### src/rtl/uart_rx_pkg.sv
// uart_rx_pkg: baud divisors shared with uart_tx.
// Clock cycles per bit at a 12 MHz system clock.
package uart_rx_pkg;

  localparam int B9600   = 1250;
  localparam int B19200  = 625;
  localparam int B38400  = 312;
  localparam int B57600  = 208;
  localparam int B115200 = 104;
  localparam int B230400 = 52;
  localparam int B460800 = 26;

  typedef logic [7:0] uart_byte_t;

  // counter reload that lands on the middle of the start bit
  function automatic int half_reload(input int baud);
    return baud / 2 - 1;
  endfunction

endpackage

### src/rtl/uart_rx_if.sv
// uart_rx_if: received-byte handshake plus error pulses.
// master = receiver side, slave = consumer side.
interface uart_rx_if;
  import uart_rx_pkg::*;

  uart_byte_t data;
  logic       valid;
  logic       ready;
  logic       frame_err;
  logic       overrun;

  modport master (
    output data,
    output valid,
    output frame_err,
    output overrun,
    input  ready
  );

  modport slave (
    input  data,
    input  valid,
    input  frame_err,
    input  overrun,
    output ready
  );

endinterface

### src/rtl/uart_rx_sync2.sv
// sync2: two-flop synchronizer for an async input.
// Both stages take RST_VAL on reset (idle level).
module sync2 #(
  parameter logic RST_VAL = 1'b1
) (
  input  logic clk,
  input  logic rst,
  input  logic d,
  output logic q
);

  logic s1_q;
  logic s2_q;

  // shift the async input through two stages
  always_ff @(posedge clk or posedge rst) begin
    if (rst) begin
      s1_q <= RST_VAL;
      s2_q <= RST_VAL;
    end else begin
      s1_q <= d;
      s2_q <= s1_q;
    end
  end

  assign q = s2_q;

endmodule

### src/rtl/uart_rx.sv
// uart_rx: 8N1 receiver, mid-bit sampling, ready/valid out.
// Bytes finishing while the holding reg is full are dropped.
module uart_rx
  import uart_rx_pkg::*;
#(
  parameter int BAUDRATE = B115200
) (
  input  logic      clk,
  input  logic      rst,
  input  logic      rx,
  uart_rx_if.master bus
);

  localparam logic [2:0] S_IDLE  = 3'd0;
  localparam logic [2:0] S_START = 3'd1;
  localparam logic [2:0] S_DATA  = 3'd2;
  localparam logic [2:0] S_STOP  = 3'd3;
  localparam logic [2:0] S_WAITH = 3'd4;

  localparam int CW = $clog2(BAUDRATE);
  localparam logic [CW-1:0] HALF = CW'(half_reload(BAUDRATE));
  localparam logic [CW-1:0] FULL = CW'(BAUDRATE - 1);

  logic          rxs;
  logic          rxs_prev_q, rxs_prev_d;
  logic [2:0]    state_q, state_d;
  logic [CW-1:0] cnt_q, cnt_d;
  logic [2:0]    idx_q, idx_d;
  uart_byte_t    shift_q, shift_d;
  logic          done_q, done_d;
  uart_byte_t    data_q, data_d;
  logic          valid_q, valid_d;
  logic          ferr_q, ferr_d;
  logic          ovr_q, ovr_d;
  logic          tick;
  logic          stop_hit;
  logic          take;

  sync2 #(.RST_VAL(1'b1)) u_sync (
    .clk (clk),
    .rst (rst),
    .d   (rx),
    .q   (rxs)
  );

  assign tick     = (cnt_q == '0);
  assign stop_hit = (state_q == S_STOP) && tick;
  assign take     = valid_q && bus.ready;

  // state and datapath registers
  always_ff @(posedge clk or posedge rst) begin
    if (rst) begin
      rxs_prev_q <= 1'b1;
      state_q    <= S_IDLE;
      cnt_q      <= '0;
      idx_q      <= '0;
      shift_q    <= '0;
      done_q     <= 1'b0;
      data_q     <= '0;
      valid_q    <= 1'b0;
      ferr_q     <= 1'b0;
      ovr_q      <= 1'b0;
    end else begin
      rxs_prev_q <= rxs_prev_d;
      state_q    <= state_d;
      cnt_q      <= cnt_d;
      idx_q      <= idx_d;
      shift_q    <= shift_d;
      done_q     <= done_d;
      data_q     <= data_d;
      valid_q    <= valid_d;
      ferr_q     <= ferr_d;
      ovr_q      <= ovr_d;
    end
  end

  // next state: bit timing and shifting
  always_comb begin
    rxs_prev_d = rxs;
    state_d    = state_q;
    cnt_d      = cnt_q;
    idx_d      = idx_q;
    shift_d    = shift_q;
    unique case (1'b1)
      (state_q == S_IDLE): begin
        if (rxs_prev_q && !rxs) begin
          state_d = S_START;
          cnt_d   = HALF;
        end
      end
      (state_q == S_START): begin
        if (!tick) begin
          cnt_d = cnt_q - CW'(1);
        end else if (!rxs) begin
          state_d = S_DATA;
          cnt_d   = FULL;
          idx_d   = '0;
        end else begin
          state_d = S_IDLE;
        end
      end
      (state_q == S_DATA): begin
        if (!tick) begin
          cnt_d = cnt_q - CW'(1);
        end else begin
          shift_d = {rxs, shift_q[7:1]};
          cnt_d   = FULL;
          if (idx_q == 3'd7) begin
            state_d = S_STOP;
          end else begin
            idx_d = idx_q + 3'd1;
          end
        end
      end
      (state_q == S_STOP): begin
        if (!tick) begin
          cnt_d = cnt_q - CW'(1);
        end else begin
          state_d = rxs ? S_IDLE : S_WAITH;
        end
      end
      (state_q == S_WAITH): begin
        if (rxs) begin
          state_d = S_IDLE;
        end
      end
      default: begin
        state_d = S_IDLE;
      end
    endcase
  end

  // outputs: delivery, handshake and error pulses
  always_comb begin
    done_d  = stop_hit && rxs;
    ferr_d  = stop_hit && !rxs;
    data_d  = data_q;
    valid_d = valid_q && !take;
    ovr_d   = 1'b0;
    if (done_q) begin
      if (!valid_q || take) begin
        data_d  = shift_q;
        valid_d = 1'b1;
      end else begin
        ovr_d = 1'b1;
      end
    end
  end

  assign bus.data      = data_q;
  assign bus.valid     = valid_q;
  assign bus.frame_err = ferr_q;
  assign bus.overrun   = ovr_q;

endmodule

### src/flat_wrapper.sv
// flat-port wrapper written by rule: the top's interface ports become plain ports
module uart_rx_flat import uart_rx_pkg::*;
#(
  parameter int BAUDRATE = B115200
)
  (clk, rst, rx, bus_data, bus_valid, bus_frame_err, bus_overrun, bus_ready);
  uart_rx_if bus_i ();
  input  logic clk;
  input  logic rst;
  input  logic rx;
  output wire logic [$bits(bus_i.data)-1:0] bus_data;
  output wire logic [$bits(bus_i.valid)-1:0] bus_valid;
  output wire logic [$bits(bus_i.frame_err)-1:0] bus_frame_err;
  output wire logic [$bits(bus_i.overrun)-1:0] bus_overrun;
  input wire logic [$bits(bus_i.ready)-1:0] bus_ready;
  assign bus_data = bus_i.data;
  assign bus_valid = bus_i.valid;
  assign bus_frame_err = bus_i.frame_err;
  assign bus_overrun = bus_i.overrun;
  assign bus_i.ready = bus_ready;
  uart_rx #(.BAUDRATE(BAUDRATE)) u_core (.clk(clk), .rst(rst), .rx(rx), .bus(bus_i));
endmodule
### config.mk
export PLATFORM = ihp-sg13g2
export DESIGN_NAME = uart_rx_flat
export DESIGN_NICKNAME = d
export VERILOG_FILES = /design/src/rtl/uart_rx_pkg.sv /design/src/rtl/uart_rx_if.sv /design/src/rtl/uart_rx_sync2.sv /design/src/rtl/uart_rx.sv /design/src/flat_wrapper.sv
export SDC_FILE = /design/constraint.sdc
export NUM_CORES = 1
export LEC_CHECK = 0
export ABC_AREA = 1
export BUFFER_PORTS_ARGS = -buffer_cell sg13g2_buf_4
export CORE_MARGIN = 20
export CORE_UTILIZATION = 53
export DETAILED_ROUTE_END_ITERATION = 10
export PLACE_DENSITY = 0.75
export SETUP_SLACK_MARGIN = 0.3
export SYNTH_ARGS = -nofsm -noshare
export SYNTH_HDL_FRONTEND = slang
export SYNTH_SLANG_ARGS = --single-unit
### constraint.sdc
create_clock -name clk -period 1.2 [get_ports clk]
set_input_delay 0.18 -clock clk [delete_from_list [all_inputs] [get_ports clk]]
set_output_delay 0.18 -clock clk [all_outputs]
set_load 0.05 [all_outputs]
### After elaboration in Yosys (flattened, before gate mapping)

Index checks and enable logic that the tools add are counted.

| cells by class | value |
|---|---|
| equal/unequal tests | 15 |
| multiplexer cells | 24 |
| reductions and logical operators | 19 |
| $add $sub $neg | 2 |

Operators with widths:

| operator | number |
|---|---|
| two-way mux 7 bit | 5 |
| two-way mux 3 bit | 11 |
| one-hot mux 7 bit (4 select lines) | 1 |
| one-hot mux 3 bit (5 select lines) | 1 |
| != test 2 bit (second input constant) | 6 |
| logical NOT 7 bit | 1 |
| subtractor 7 x 1 -> 7 bit (second input constant) | 1 |
| == test 3 x 2 -> 1 bit (second input constant) | 2 |
| == test 3 bit (second input constant) | 2 |
| logical AND 1 bit | 6 |
| != test 2 x 1 -> 1 bit (second input constant) | 3 |
| one-hot mux 3 bit (2 select lines) | 1 |
| AND reduction 6 bit | 1 |
| AND reduction 5 bit | 1 |
| two-way mux 1 bit | 4 |
| AND reduction 2 bit | 2 |
| AND reduction 4 bit | 1 |
| nonzero test 4 bit | 1 |
| adder 3 x 1 -> 3 bit (second input constant) | 1 |
| == test 3 x 1 -> 1 bit (second input constant) | 1 |
| logical NOT 1 bit | 3 |
| logical NOT 3 bit | 1 |
| != test 3 bit (second input constant) | 1 |
| two-way mux 2 bit | 1 |
| other kinds (2) | 2 |

| word-level totals | value |
|---|---|
| logic and storage cells | 72 |
| bits in registers | 36 |

### Depth between registers and ports, before layout

Gate-level depths: netlist of the first run.

| depth | value |
|---|---|
| depth after elaboration | 5 |
| mapped depth | 8 |
| gate-level depth less buffers | 8 |

### Cells and area by module

A second synthesis of the first run with hierarchy kept.

| second synthesis, totals | value |
|---|---|
| cells, all modules | 178 |
| area total of the unflattened synthesis | 2948.4 µm² |

Modules (own cells, without submodules):

| module | instances | cells each | seq. area each (µm²) | area an instance (µm²) |
|---|---|---|---|---|
| uart_rx | 1 | 173 | 1665.6 | 2828.6 |
| sync2 | 1 | 5 | 98.0 | 119.8 |

### Worst setup path after synthesis of the first run

Ideal clock, no wire load.

| timing path | value |
|---|---|
| path kind | register to register |
| start | register u_core.cnt_q[0] |
| end | register u_core.idx_q[2] |
| slack | 166 ps |
| data arrival time | 907 ps |
| clock period less this slack | 1034 ps |
| library setup time | 127 ps |
| path buffers | 0 |
| data required time | 1073 ps |
| cell stages (with the launch flop) | 8 |
| cell sequence | dfrbpq_1 -> nor2_2 -> nand3_1 -> nor2b_2 -> nand3_1 -> nand2_2 -> nand2b_2 -> o21ai_1 |

| on the way | value |
|---|---|
| cells in the longest elaborated chain, start to end | 3 |
| elaborated cells on any way between the ends | 4 |

RTL lines:

| what | RTL line | RTL |
|---|---|---|
| start, declared | uart_rx.sv:27 | `logic [CW-1:0] cnt_q, cnt_d;` |
| start signal, assigned | uart_rx.sv:66 | `cnt_q <= cnt_d;` |
| logical NOT 7 bit (*) | uart_rx.sv:46 | `assign tick = (cnt_q == '0);` |
| != test 2 x 1 -> 1 bit (no line) | -- |  |
| AND reduction 5 bit (no line) (*) | -- |  |
| end signal, assigned | uart_rx.sv:67 | `idx_q <= idx_d;` |
| end, declared | uart_rx.sv:28 | `logic [2:0] idx_q, idx_d;` |

Mark *: on every way between the ends. The rest lies on a longest branch, timed or not.
A chain may end at the register's enable or synchronous reset.

### Final worst setup path of the first run

| timing path | value |
|---|---|
| start | register u_core.cnt_q[0] |
| end | register u_core.cnt_q[5] |

| on the way | value |
|---|---|
| cells in the longest elaborated chain, start to end | 3 |
| elaborated cells on any way between the ends | 9 |

RTL lines:

| what | RTL line | RTL |
|---|---|---|
| subtractor 7 x 1 -> 7 bit / logical NOT 7 bit (equally long branches) | -- |  |
| two-way mux 7 bit, or another cell as far along | uart_rx.sv:116 | `if (!tick) begin` |
| one-hot mux 7 bit (4 select lines) / AND reduction 4 bit (equally long branches) | -- |  |

Several ways; a longest one is shown, not always the timed one. The select of a mux whose other input is x is not followed.

==> results of run 1 <==
==> routing by layer <==
layer | vias to the layer above | wire length [um] | track usage [%]
Metal2 | 576 | 2630 | 14.2
Metal3 | 34 | 2050 | 8.46
Metal5 | - | 0 | 0
Metal4 | 0 | 223 | 0
Metal1 | 718 | - | -
==> Yosys cell counts (all sizes together) <==
master   n  area [um^2]
a21oi    8         72.6
buf      3         30.8
dfrbpq  36         1760
inv     26          142
mux2     1         18.1
nand2   44          330
nand2b   4         41.7
nand3    6         54.4
nor2    12         90.7
nor2b    2         21.8
nor3     6         61.7
o21ai   28          254
xnor2    3         43.5
xor2     1         14.5
==> area by class of cell <==
class	instances	area [um^2]
Inverter	26	152
Timing Repair Buffer	47	468
Fill cell	226	1420
Multi-Input combinational cell	115	1050
Clock buffer	12	152
Sequential cell	36	1770
Clock inverter	4	21.8
==> worst max-delay path by stage <==
stage	from	end	slack, ns
2_1_floorplan	u_core.cnt_q[0]$_DFFE_PP0P_	u_core.state_q[1]$_DFFE_PP0P_	0.18
3_3_place_gp	u_core.cnt_q[0]$_DFFE_PP0P_	u_core.state_q[1]$_DFFE_PP0P_	0.06
3_5_place_dp	u_core.cnt_q[0]$_DFFE_PP0P_	u_core.state_q[1]$_DFFE_PP0P_	-0.02
4_1_cts	u_core.cnt_q[1]$_DFFE_PP0P_	u_core.cnt_q[1]$_DFFE_PP0P_	0.09
5_1_grt	u_core.cnt_q[0]$_DFFE_PP0P_	u_core.cnt_q[5]$_DFFE_PP0P_	-0.04
6_report	u_core.cnt_q[0]$_DFFE_PP0P_	u_core.cnt_q[5]$_DFFE_PP0P_	0.03
==> report_power, final <==
part / total [mW] / internal (mW) / switching [mW]
combinational: 0.890 / 0.349 / 0.542
clock: 0.590 / 0.312 / 0.278
sequential: 1.94 / 1.86 / 0.0821
total: 3.42 / 2.52 / 0.902
==> sequential cells by signal (all words and copies together) (netlist names) <==
signal,count
u_core.state_q,3
u_core.bus.valid,1
u_core.cnt_q,7
u_core.done_q,1
u_core.bus.overrun,1
u_core.shift_q,8
u_core.bus.frame_err,1
u_core.u_sync.q,1
u_core.idx_q,3
u_core.u_sync.s1_q,1
u_core.bus.data,8
u_core.rxs_prev_q,1
==> kinds of logic (layout without fill, tap and decap cells) <==
logic type | count (synthesis) | in the layout | share of synthesized area, %
buffers and inverters | 29 | 89 | 5.86
and+or+nand+nor | 74 | 74 | 20.4
AOI/OAI and AO/OA | 36 | 36 | 11.1
DFF | 36 | 36 | 60.0
muxes | 1 | 1 | 0.617
xor gates and xnor gates | 4 | 4 | 1.98
==> worst max-delay path: cells and delay by family (launching register included) <==
| kind | cells | cell delay [ns] |
|---|---|---|
| buffers and inverters | 4 | 0.32 |
| AND/OR/NAND/NOR | 4 | 0.37 |
| flip-flops | 1 | 0.19 |
| AO/OA/AOI/OAI | 1 | 0.14 |
==> timing repair <==
| item | CTS | global route |
|---|---|---|
| hold endpoints to repair | 0 | 0 |
| setup buffers | 16 | 3 |
| gates resized for setup | 8 | 16 |
| pin swaps | 7 | 10 |
| setup endpoints to repair | 23 | 23 |
==> results summary, run 1 <==
The synthesized design contains 36 register bits. For the pin with the worst max-slew slack, the measured transition is 0.240 ns. The startpoint identified for the worst hold timing path is rx. The TritonCTS clock tree is done. The setup violation total in the final timing report is 0.

The flow ran to the end, and the final reports show no timing, DRC or antenna violations. The share of the yosys chip area belonging to registers came out at 60.0%. The total length of routed wires came out at 4910 um. In this run the register-to-register setup slack is 0.03 ns. The critical path in this run is classified as reg2reg. The non-filler instance count after layout is 240. The post-placement cell count came out at 205. The final worst slack is 0.0303 ns. Walking the worst path, the cells encountered are nor2_2 > nand3_1 > nor3_2 > buf_2 > buf_2 > buf_2 > buf_2 > nor3_2 > o21ai_1. The count of inserted antenna diode cells is 0. After detailed routing, the number of remaining DRC violations is 0. The routed wirelength normalized by instance count is 20.4 um. The first-iteration detailed-routing DRC count is 90. The depth of the worst register-to-register path is 9. The wire length of the first global-routing pass is 7620 um. The kind of start point of the critical path is a flop.

The count of input and output buffers is 14. The cell area after synthesis is 2940 um^2. The fraction of the cycle the final worst path needs came out at 97.5%. Synthesis produced a netlist whose cell count is 180. The min-delay analysis places its worst path in the category in2reg.

In this run the static leakage power is 111 nW. In the layout the commonest cells are 35 x sg13g2_nand2_1, 32 x sg13g2_dfrbpq_1, 28 x sg13g2_o21ai_1. For this run, the number of Yosys warnings is 1. The number of core rows came out at 18. The width of the die came out at 114 um.

The ratio of total power to cell area is 947 nW/um^2. The arrival time reported for the critical path endpoint came out at 1.24 ns. The via count of the first global-routing pass was 1304. Timing analysis after detailed placement gives a worst setup slack of -0.0163 ns.

For this run, the detailed router's first-pass iteration total came to 4. The number of buffers on the longest clock path is 2. The via count came out at 1328. The total placed instance area is 3220 um^2. Summed over all nets, the half-perimeter wirelength after detailed placement is 3440 um. On the critical path, the stage with the largest delay is an instance of sg13g2_dfrbpq_2. The overflow left after global routing came out at 0. The vertical extent of the die is 114 um. Buffers inserted during clock tree synthesis total 9. The most common cell after layout, fill and taps aside is sg13g2_nand2_1. The die covers 13100 um^2.

At the end of the flow the core is filled with cells to 71.8%. The H-tree depth reported by CTS came out at 3. In this run the remaining antenna-violating nets after routing total 0.

The total routing usage reported by global routing is 5.49%. The worst hold path endpoint is u_core.u_sync.s1_q$_DFF_PP1_. The number of nets in the finished design came out at 239. The number of distinct library cell variants in the gate-level netlist after synthesis came out at 21. The initial utilization of the core area, before any placement, comes to 58.4%. The max capacitance violation total is 0. The total clock sinks is 36. The number of antenna violations at the first check in global routing came out at 0.

Headroom to the max-slew limit came out at 90.4%. The highest achievable clock rate is 855 MHz. The total count of max-transition violations in the final report came out at 0. The worst-case hold slack is 0.0859 ns. The post-detailed-route via-to-cell ratio came out at 5.53. The post-route netlist has 24.2% of its cells at a drive strength greater than 1. The placer congestion estimate is 0.465.

When the netlist entered floorplanning its net count stood at 184. Along the worst path, the maximum fanout reaches 3. The average cell area after synthesis is 16.3 um^2. The clock period minus worst slack is 1.17 ns.

In this run the critical register-to-register path is captured at u_core.cnt_q[5]$_DFFE_PP0P_. The top-level I/O count is 15. The worst clock skew on the final layout came out at 0.00722 ns. Setup repair after global routing could not meet its margin everywhere. Setup total negative slack on the finished layout was measured at 0 ns.

The post-route cell area is 3610 um^2. The inserted tap cell count is 0. The area overhead of the layout relative to synthesis is 22.8%. The worst voltage drop across the vdd grid came out at 14.5 mV. Entering global routing, the biggest net connects 9 pins. The final total power is 3.42 mW. The clock tree root driver cell is sg13g2_buf_4.

The area of the core came out at 5030 um^2. The cts-stage hold buffer count is 0. The largest incremental delay on the critical path is 0.19 ns.

The count of final hold-check violations came to 0. After clock tree synthesis, the clock-pin slew on the worst setup and hold paths is 0.04 ns. The instance count along the most critical hold path is 2. The number of max-fanout violations in the final report is 0.

The launch instance of the worst register-to-register path is u_core.cnt_q[0]$_DFFE_PP0P_. The most repeated library cell on the critical path is sg13g2_buf_2. The latest clock arrival within the worst-skew pair is 0.22 ns. The sort of element at the end of the critical path is a flop. STA puts the critical path data required time at 1.27 ns.
Power figures use the tool's default switching activity.
==> inputs of run 2 (changes only) <==
--- a/constraint.sdc
+++ b/constraint.sdc
@@ -3,2 +3,2 @@
 set_output_delay 0.18 -clock clk [all_outputs]
-set_load 0.05 [all_outputs]
+set_load 0.005 [all_outputs]
==> run 2 against run 1 <==
Against the previous run: final cell count up 1.3%; largest cell class unchanged; clock power up 2%; clock skew up 0.00074 ns; die area unchanged; combinational power up 4.5%; via count up 2.9%; wire length up 0.61%.
==> results summary, run 2 (same netlist as run 1, synthesis figures left out) <==
The width of the die came out at 114 um. In this run the worst hold path is classified as in2reg. Once layout is done, the placed cells without fillers occupy 3630 um^2. The total CTS buffers came out at 9. The critical path starts at u_core.cnt_q[0]$_DFFE_PP0P_. The number of buffers on the longest clock path is 2.

The via count of the first global-routing pass came out at 1357. Buffers inserted to repair hold after CTS numbered 0. The highest achievable clock rate came out at 862 MHz. The fraction of the cycle the final worst path needs came out at 96.7%. In this run the critical register-to-register path is launched from u_core.cnt_q[0]$_DFFE_PP0P_. Following the worst setup path forward leads to its endpoint at u_core.cnt_q[3]$_DFFE_PP0P_.

The count of input and output buffers came out at 14. The leakage dissipation came out at 110 nW. The ratio of total power to cell area is 955 nW/um^2. Dividing the detail-routed wire length by the instance count gives 20.3 um. The clock transition time at the flip-flop clock pins of the worst setup and hold paths came out at 0.04 ns. The setup violation total in the final timing report is 0. Once detailed placement completed, the half-perimeter wirelength came to 3260 um.

By startpoint and endpoint, the worst setup path is classified as reg2reg. The worst clock skew on the final layout came out at 0.00796 ns. The number of max-fanout violations in the final report came out at 0. The max capacitance violation total is 0. The worst-path maximum fanout came out at 2. The headroom to the max-slew limit came out at 91.3%.

The count of nets left with antenna violations once routing finished came out at 0. Clock tree synthesis selected as its root buffer the cell sg13g2_buf_4. At the worst endpoint, the required time is 1.31 ns. The sort of element at the end of the critical path is a flop.

The worst flop-to-flop path endpoint is u_core.cnt_q[3]$_DFFE_PP0P_. The worst voltage drop across the vdd grid is 10.9 mV. The top-level I/O count came out at 15. The final worst slack came out at 0.0396 ns. The total clock sinks came out at 36. The depth of the worst register-to-register path is 12. After detailed placement, the total cell area comes to 3200 um^2. The residual DRC count is 0. The iteration count of the initial detailed-routing pass is 4. The largest incremental delay on the critical path is 0.20 ns. In the final design database the tool counted 242 nets.

The inserted tap cell count is 0. The starting density of the core is 58.4%. After floorplanning, the core was sized to cover 5030 um^2. Leaving out fill and tap cells, the most frequent cells in the layout are 34 x sg13g2_dfrbpq_1, 33 x sg13g2_nand2_1, 31 x sg13g2_buf_1.

The signal on the critical path passes through nor2_2 > buf_1 > buf_1 > buf_1 > buf_2 > buf_1 > buf_2 > nand2_2 > xnor2_1 > a21oi_2 > nand2_2 > nand2_2. At the later pin of the worst-skew pair, clock insertion delay measures 0.22 ns. Among the stages of the critical path, the cell type that occurs most often is sg13g2_buf_1. The floorplan step defined a die boundary enclosing 13100 um^2.

The total length of routed wires came out at 4940 um. In this run the core area contains 18 standard-cell rows. Measured along the y axis, the die boundary spans 114 um. The H-tree depth reported by CTS is 3. The worst-case hold slack came out at 0.0717 ns. The master of the slowest instance on the critical path is sg13g2_dfrbpq_2. The number of antenna violations at the first check in global routing is 0. The library cell used most frequently in the layout, excluding fill and tap cells, is sg13g2_dfrbpq_1. The largest net degree at the start of global routing is 9. The arrival time reported for the critical path endpoint came out at 1.27 ns. The total count of max-transition violations in the final report came out at 0.

The via count is 1367. The slew of the pin with the lowest slew margin is 0.218 ns. After detailed routing, the number of vias per cell comes to 5.63. The TritonCTS clock tree is done.

The first-iteration detailed-routing DRC count came out at 113. The overflow left after global routing is 0. The total routing usage reported by global routing is 5.74%.

The count of inserted antenna diode cells is 0. The count of final hold-check violations is 0. At the end of routability-driven placement, the weighted congestion stood at 0.471. STA classifies the critical path startpoint as a flop. The run finished with clean final reports. The non-filler instance count after layout is 243. The pre-CTS setup slack came out at 0.0337 ns. The first global-routing pass estimated 8160 um of wire.

The worst-case register-to-register setup slack came out at 0.04 ns. The final total power is 3.47 mW. After detailed placement, the design holds a cell count of 203. The post-route netlist has 23.0% of its cells at a drive strength greater than 1. Setup repair after global routing could not meet its margin everywhere. The clock period minus worst slack came out at 1.16 ns. The area overhead of the layout relative to synthesis came out at 23.6%.
==> run 2: cell types whose count changed in the layout (fill, tap and decap cells not counted), moves of 2 or more <==
cell,change
sg13g2_dfrbpq_2,-2
sg13g2_buf_1,+6
sg13g2_nand2_2,+2
sg13g2_dfrbpq_1,+2
sg13g2_buf_2,-2
sg13g2_nand2_1,-2
==> run 2: area by class of cell <==
type	count	area, um^2
clock buffers	12	152
multi-input cells	115	1060
fillers	226	1400
inverters	26	151
clock inverters	4	21.8
repair buffers	50	479
flip-flops and latches	36	1770
==> run 2: repair_timing <==
action,4_1_cts,5_1_grt
endpoints found under the setup margin,23,27
resized for setup,10,14
setup buffers,20,4
pin swaps,11,8
==> run 2: worst min path at each step <==
stage                                            start                      endpoint  slack, ns  cells after the start
final                                               rx  u_core.u_sync.s1_q$_DFF_PP1_       0.07                      2
after global routing                                rx  u_core.u_sync.s1_q$_DFF_PP1_       0.06                      2
after CTS                                           rx  u_core.u_sync.s1_q$_DFF_PP1_       0.07                      2
after detailed placement  u_core.u_sync.s1_q$_DFF_PP1_     u_core.u_sync.q$_DFF_PP1_       0.19                      0
after global placement    u_core.u_sync.s1_q$_DFF_PP1_     u_core.u_sync.q$_DFF_PP1_       0.19                      0
after floorplan           u_core.u_sync.s1_q$_DFF_PP1_     u_core.u_sync.q$_DFF_PP1_       0.18                      0
==> run 2: metal layers <==
layer / wire, um / vias up / part of all wire, % / track usage (%)
Metal1: - / 723 / - / -
Metal2: 2680 / 604 / 54 / 14.9
Metal3: 2030 / 40 / 41 / 8.71
Metal4: 221 / 0 / 4.5 / 0.187
Metal5: 0 / - / 0 / 0
==> run 2: power by group <==
group / switching, mW / internal (mW)
sequential: 0.0826 / 1.86
clock: 0.289 / 0.313
combinational: 0.557 / 0.373
total: 0.928 / 2.54
==> run 2: through the flow <==
step                      utilization [%]  setup TNS [ns]
after detailed placement             63.7               0
after global routing                 72.2          -0.114
after CTS                            70.7               0
after global placement               63.7               0
after floorplan                         -               0
final                                72.2               0
==> run 2: critical path, delay by kind of cell (launching register included) <==
family                    cells  cell delay (ns)
buffers and inverters         6             0.44
and+or+nand+nor               4             0.22
DFF                           1             0.20
xor gates and xnor gates      1             0.12
AOI/OAI and AO/OA             1             0.09
